==> config.mk <==
export PLATFORM = ihp-sg13g2
export DESIGN_NAME = data_access_sequencer
export DESIGN_NICKNAME = d
export VERILOG_FILES = /design/src/rtl/data_seq_pkg.sv /design/src/rtl/data_lane_align.sv /design/src/rtl/data_access_sequencer.sv
export SDC_FILE = /design/constraint.sdc
export NUM_CORES = 1
export LEC_CHECK = 0
export ABC_AREA = 0
export CORE_AREA = 20 20 148 183
export CTS_CLUSTER_DIAMETER = 40
export DETAILED_ROUTE_END_ITERATION = 16
export DIE_AREA = 0 0 168 203
export DONT_BUFFER_PORTS = 1
export PLACE_DENSITY_LB_ADDON = 0.15
export SYNTH_ARGS = -nofsm -noshare
export SYNTH_HDL_FRONTEND = slang
export SYNTH_SLANG_ARGS = --single-unit
==> constraint.sdc <==
create_clock -name clock -period 3.15 [get_ports clock]
set_input_delay 0.1575 -clock clock [delete_from_list [all_inputs] [get_ports clock]]
set_output_delay 0.1575 -clock clock [all_outputs]
set_load 0.01 [all_outputs]
==> src/rtl/data_seq_pkg.sv <==
// Shared types and helpers for the data access sequencer: FSM states, access-size
// encodings and the byte-mask helper used by both the top and the lane aligner.
package data_seq_pkg;

    typedef enum logic [1:0] {
        IDLE   = 2'd0,
        ACC_LO = 2'd1,
        ACC_HI = 2'd2,
        FINISH = 2'd3
    } seq_state_t;

    localparam logic [1:0] FMT_BYTE    = 2'b00;
    localparam logic [1:0] FMT_HALF    = 2'b01;
    localparam logic [1:0] FMT_WORD    = 2'b10;
    localparam logic [1:0] FMT_ILLEGAL = 2'b11;

    // Illegal format maps to a full mask; such requests are faulted before use.
    function automatic logic [3:0] size_mask(input logic [1:0] fmt);
        case (fmt)
            FMT_BYTE: size_mask = 4'b0001;
            FMT_HALF: size_mask = 4'b0011;
            default:  size_mask = 4'b1111;
        endcase
    endfunction

endpackage

==> src/rtl/data_lane_align.sv <==
// Combinational lane steering: byte enables and write data for the low/high words of
// an access, plus 64->32 read realignment with sign/zero extension.
module data_lane_align
    import data_seq_pkg::*;
(
    input  logic [1:0]  i_off,
    input  logic [2:0]  i_format,
    input  logic [31:0] i_wdata,
    input  logic [31:0] i_lo_word,
    input  logic [31:0] i_hi_word,
    output logic [3:0]  o_be_lo,
    output logic [3:0]  o_be_hi,
    output logic [31:0] o_data_lo,
    output logic [31:0] o_data_hi,
    output logic [31:0] o_rdata
);

    logic [7:0]  w_be;
    logic [63:0] w_wlanes;
    logic [31:0] w_rshift;

    always_comb begin
        // Shifting across a 64-bit span yields both halves of a straddling access at once.
        w_be     = 8'({4'b0000, size_mask(i_format[1:0])} << i_off);
        w_wlanes = {32'b0, i_wdata} << {i_off, 3'b000};
        w_rshift = 32'({i_hi_word, i_lo_word} >> {i_off, 3'b000});

        o_be_lo   = w_be[3:0];
        o_be_hi   = w_be[7:4];
        o_data_lo = w_wlanes[31:0];
        o_data_hi = w_wlanes[63:32];

        case (i_format[1:0])
            FMT_BYTE: o_rdata = {{24{~i_format[2] & w_rshift[7]}}, w_rshift[7:0]};
            FMT_HALF: o_rdata = {{16{~i_format[2] & w_rshift[15]}}, w_rshift[15:0]};
            default:  o_rdata = w_rshift;
        endcase
    end

endmodule

==> src/rtl/data_access_sequencer.sv <==
// Sequences LSU load/store requests onto a single-ported word memory, splitting
// word-straddling accesses in two when DATA_MISALIGNED_SPLIT_EN is defined.
module data_access_sequencer
    import data_seq_pkg::*;
#(
    parameter int          ADDR_WIDTH = 15,
    parameter logic [31:0] DATA_BEGIN = 32'h1001_0000,
    parameter logic [31:0] DATA_END   = 32'h1001_FFFF
) (
    input  logic                  clock,
    input  logic                  reset,
    input  logic                  req_valid,
    output logic                  req_ready,
    input  logic                  req_write,
    input  logic [2:0]            req_format,
    input  logic [31:0]           req_address,
    input  logic [31:0]           req_wdata,
    output logic                  resp_valid,
    output logic                  resp_error,
    output logic [31:0]           resp_rdata,
    output logic [ADDR_WIDTH-1:0] mem_address,
    output logic [3:0]            mem_byteena,
    output logic [31:0]           mem_data,
    output logic                  mem_wren,
    input  logic [31:0]           mem_q
);

    seq_state_t            r_state;
    seq_state_t            w_state_next;
    logic                  r_write;
    logic [2:0]            r_format;
    logic [1:0]            r_off;
    logic [ADDR_WIDTH-1:0] r_word;
    logic [31:0]           r_wdata;
    logic [31:0]           r_lo;
    logic                  r_cross;
    logic                  r_err;

    logic        w_accept;
    logic        w_cross;
    logic        w_err_range;
    logic        w_fault;
    logic [7:0]  w_be_req;
    logic [1:0]  w_span;
    logic [32:0] w_last;
    logic        w_in_lo;
    logic        w_in_hi;
    logic [3:0]  w_be_lo;
    logic [3:0]  w_be_hi;
    logic [31:0] w_data_lo;
    logic [31:0] w_data_hi;
    logic [31:0] w_lo_word;
    logic [31:0] w_rdata;

    assign req_ready = (r_state == IDLE) && !reset;
    assign w_accept  = req_valid && req_ready;

    // Fault and crossing decisions are made on the live request in the accept cycle.
    always_comb begin
        w_be_req = 8'({4'b0000, size_mask(req_format[1:0])} << req_address[1:0]);
        w_cross  = |w_be_req[7:4];
        case (req_format[1:0])
            FMT_HALF: w_span = 2'd1;
            FMT_WORD: w_span = 2'd3;
            default:  w_span = 2'd0;
        endcase
        w_last      = {1'b0, req_address} + {31'b0, w_span};
        w_err_range = (req_format[1:0] == FMT_ILLEGAL) ||
                      (req_address < DATA_BEGIN) ||
                      (w_last > {1'b0, DATA_END});
`ifdef DATA_MISALIGNED_SPLIT_EN
        w_fault = w_err_range;
`else
        w_fault = w_err_range || w_cross;
`endif
    end

    always_comb begin
        w_state_next = r_state;
        case (r_state)
            IDLE:   if (w_accept) w_state_next = w_fault ? FINISH : ACC_LO;
`ifdef DATA_MISALIGNED_SPLIT_EN
            ACC_LO: w_state_next = r_cross ? ACC_HI : FINISH;
`else
            ACC_LO: w_state_next = FINISH;
`endif
            ACC_HI: w_state_next = FINISH;
            FINISH: w_state_next = IDLE;
            default: w_state_next = IDLE;
        endcase
    end

    always_ff @(posedge clock) begin
        if (reset) begin
            r_state  <= IDLE;
            r_lo     <= '0;
            r_write  <= 1'b0;
            r_format <= '0;
            r_off    <= '0;
            r_word   <= '0;
            r_wdata  <= '0;
            r_cross  <= 1'b0;
            r_err    <= 1'b0;
        end else begin
            r_state <= w_state_next;
            if (w_accept) begin
                r_write  <= req_write;
                r_format <= req_format;
                r_off    <= req_address[1:0];
                r_word   <= req_address[ADDR_WIDTH+1:2];
                r_wdata  <= req_wdata;
                r_cross  <= w_cross;
                r_err    <= w_fault;
            end
            // mem_q during ACC_HI still carries the low word fetched in ACC_LO.
            if (r_state == ACC_HI) r_lo <= mem_q;
        end
    end

    assign w_lo_word = r_cross ? r_lo : mem_q;

    data_lane_align u_lane_align (
        .i_off     (r_off),
        .i_format  (r_format),
        .i_wdata   (r_wdata),
        .i_lo_word (w_lo_word),
        .i_hi_word (mem_q),
        .o_be_lo   (w_be_lo),
        .o_be_hi   (w_be_hi),
        .o_data_lo (w_data_lo),
        .o_data_hi (w_data_hi),
        .o_rdata   (w_rdata)
    );

    assign w_in_lo = (r_state == ACC_LO);
    assign w_in_hi = (r_state == ACC_HI);

    always_comb begin
        mem_address = r_word + {{(ADDR_WIDTH-1){1'b0}}, w_in_hi};
        mem_data    = w_in_hi ? w_data_hi : w_data_lo;
        mem_byteena = 4'b0000;
        if (!reset && w_in_lo) mem_byteena = w_be_lo;
        if (!reset && w_in_hi) mem_byteena = w_be_hi;
        mem_wren    = !reset && r_write && (w_in_lo || w_in_hi);
        resp_valid  = !reset && (r_state == FINISH);
        resp_error  = resp_valid && r_err;
        resp_rdata  = (resp_valid && !r_err && !r_write) ? w_rdata : 32'h0;
    end

endmodule

==> flow_metrics.env <==
export IMPL_outcome="finished with violations"
export IMPL_violations="max-fanout violations"
export IMPL_relSlewSlack_pct=86.9
export IMPL_cp_start_kind="flop"
export IMPL_hold_depth=2
export IMPL_htree_num_levels=4
export IMPL_reg2reg_slack_ps=1440
export IMPL_finalSetupTns_ps=0
export IMPL_dp_hpwl_um=21800
export IMPL_cp_required_ps=2990
export IMPL_antenna_left=0
export IMPL_yosysTopAreaCellShare_pct=37.3
export IMPL_peakVddDrop_mv=4.57
export IMPL_reg2reg_depth=8
export IMPL_grt_max_degree=64
export IMPL_synth_seq_area_share_pct=37.3
export IMPL_gp_congestion=0.594
export IMPL_grt_pass1_wl_um=42900
export IMPL_post_route_period_util_pct=66.6
export IMPL_wirelength_um=28900
export IMPL_reg2reg_from="r_state[1]$_SDFFE_PP0P_"
export IMPL_crit_fanout=8
export IMPL_fin_skew_ps=8.03
export IMPL_hp_class="in -> reg"
export IMPL_start_util_pct=57.7
export IMPL_drv_fanout=1
export IMPL_io_pins=190
export IMPL_fillers=935
export IMPL_rsz0062_at_grt="no"
export IMPL_wl_per_cell_um=28.8
export IMPL_track_usage_pct=11.1
export IMPL_synth_area_leaders="dfrbpq_1 37%, mux2_1 13%, nand2_1 9.8%"
export IMPL_leakage_uw=0.472
export IMPL_route_detailed_drc=0
export IMPL_ff_latch_area_sq_mm=0.00436
export IMPL_ctsHoldBuffers=87
export IMPL_dieWidth_um=168
export IMPL_netlist_area_sq_mm=0.0117
export IMPL_ys_types=33
export IMPL_antenna_found_initial=0
export IMPL_overflow=0
export IMPL_syn_inst=800
export IMPL_syn_to_final_growth_pct=22.7
export IMPL_port_buffers=0
export IMPL_crit_arrival_ps=1940
export IMPL_clk_latency_ps=300
export IMPL_crit_type="reg -> out"
export IMPL_max_freq_mhz=477
export IMPL_power_density_mw_per_mm2=241
export IMPL_slew_violations=0
export IMPL_hp_start="reset"
export IMPL_drt_first_pass_iters=4
export IMPL_dp_cells=888
export IMPL_cts_inserted_buffers=17
export IMPL_cts_tree="built"
export IMPL_final_nets=1103
export IMPL_placementRows=42
export IMPL_postLayoutSetupSlackWorst_ps=1050
export IMPL_cts_sinks=89
export IMPL_hold_viol=0
export IMPL_core_sq_mm=0.0203
export IMPL_syn_area_per_cell_sq_um=14.6
export IMPL_routed_via_density=6.33
export IMPL_die_h_um=203
export IMPL_grt_pass1_vias=6048
export IMPL_synth_main_ff_cell="dfrbpq_1"
export IMPL_r2r_end="r_wdata[6]$_SDFFE_PP0P_"
export IMPL_multi_input_area_sq_mm=0.00646
export IMPL_yosys_warnings=1
export IMPL_yosysTopAreaCell="dfrbpq_1"
export IMPL_clock_path_buffers=2
export IMPL_finalSetupViolCount=0
export IMPL_min_period_ps=2100
export IMPL_min_to="r_word[12]$_SDFFE_PP0P_"
export IMPL_cp_end_kind="output pin"
export IMPL_clk_pin_slew_ps=30
export IMPL_maxCapViolCount=0
export IMPL_vias=6365
export IMPL_first_iter_violations=524
export IMPL_worst_pin_slew_ps=327
export IMPL_layout_drive_gt1_share_pct=2.49
export IMPL_cts_resized=0
export IMPL_antenna_cells=0
export IMPL_fin_area_sq_mm=0.0143
export IMPL_hold_slack_ps=5.56
export IMPL_pre_cts_ws_ps=1370
export IMPL_synth_seq_cells=89
export IMPL_die_area_sq_mm=0.0341
export IMPL_tapcell_inserted=0
export IMPL_fin_cells=1005
export IMPL_cts_root_buf="buf_8"
export IMPL_placed_area_sq_mm=0.0121
export IMPL_cts_setup_buffers=0
[per-stage QoR]
| step | total power (uW) | utilization, % |
|---|---|---|
| final | 3460 | 70.8 |
| after global routing | 3570 | 70.8 |
| after CTS | 3460 | 70.5 |
| after detailed placement | 2260 | 59.6 |
| after global placement | 2240 | 59.6 |
| after floorplan | 2160 | - |
[critical path, cell delays in order, from the launching register on]
cell and delay, ps:
dfrbpq_1 230, buf_1 220, buf_1 220, buf_1 190, buf_1 190, mux2_1 190, mux2_1 130, mux2_1 140
inv_1 40, o21ai_1 100
[cells in the mapped netlist (3+ instances only)]
master and count:
a21o_1 4, a21oi_1 70, a22oi_1 21, and2_1 18, buf_1 25, buf_2 28, buf_4 11, buf_8 7
dfrbpq_1 89, inv_1 18, mux2_1 81, mux4_1 8, nand2_1 158, nand2b_1 67, nand3_1 5, nand4_1 4
nor2_1 34, nor2b_1 3, nor3_1 12, o21ai_1 104, xnor2_1 12, xor2_1 3
[kinds of logic after synthesis]
| family | after synthesis | synth area share, % |
|---|---|---|
| compound gates | 199 | 15.9 |
| xor+xnor | 15 | 1.86 |
| buf+inv | 89 | 7.34 |
| flops | 89 | 37.3 |
| mux | 89 | 15.2 |
| other cells | 1 | 0.0621 |
| simple gates | 318 | 22.4 |
[sequential cells by signal (all words and copies together), names as in the netlist]
register and flops:
r_err 1, r_format 3, r_lo 32, r_off 2, r_word 15, r_wdata 32, r_write 1, r_cross 1
r_state 2
[final cells by class]
type,count,share of cell area [%]
Clock buffer,17,5.22
Clock inverter,7,0.266
Inverter,18,0.683
Multi-Input combinational cell,621,45.1
Sequential cell,89,30.4
Tie cell,89,4.50
Timing Repair Buffer,164,13.9
[layout by cell type (no fill, tap or decap), drive strengths merged, types with 3 or more instances in the layout]
master         n
a22oi         21
xor2           3
a21o           4
dfrbpq        89
o21ai        104
nand4          4
inv           25
mux2          81
tiehi         89
nand2        160
and2          18
nor2b          3
nand3          5
mux4           8
nand2b        68
nor2          36
buf           93
xnor2         12
nor4           4
a21oi         70
nor3          13
dlygate4sd3   88
[report_power, final]
part	switching, uW	internal [uW]
Sequential	55.4	1660
Combinational	332	284
Clock	358	766
[worst max path at each step]
| stage | endpoint | start | slack [ps] | cells past startpoint |
|---|---|---|---|---|
| 2_1_floorplan | mem_address[14] | r_state[0]$_SDFFE_PP0P_ | 1940 | 8 |
| 3_3_place_gp | resp_rdata[28] | r_cross$_SDFFE_PP0P_ | 1460 | 9 |
| 3_5_place_dp | resp_rdata[27] | r_cross$_SDFFE_PP0P_ | 1370 | 9 |
| 4_1_cts | resp_rdata[27] | r_cross$_SDFFE_PP0P_ | 1040 | 9 |
| 5_1_grt | resp_rdata[27] | r_cross$_SDFFE_PP0P_ | 900 | 9 |
| 6_report | resp_rdata[27] | r_cross$_SDFFE_PP0P_ | 1050 | 9 |
[routing by layer]
metal   wire, um  global-route usage [%]  up-vias
Metal1         -                       -     3108
Metal2     15400                    30.2     2993
Metal3     11900                    15.4      260
Metal4      1550                   0.450        4
Metal5         9                       0        -
(Power assumes the default switching activity.)
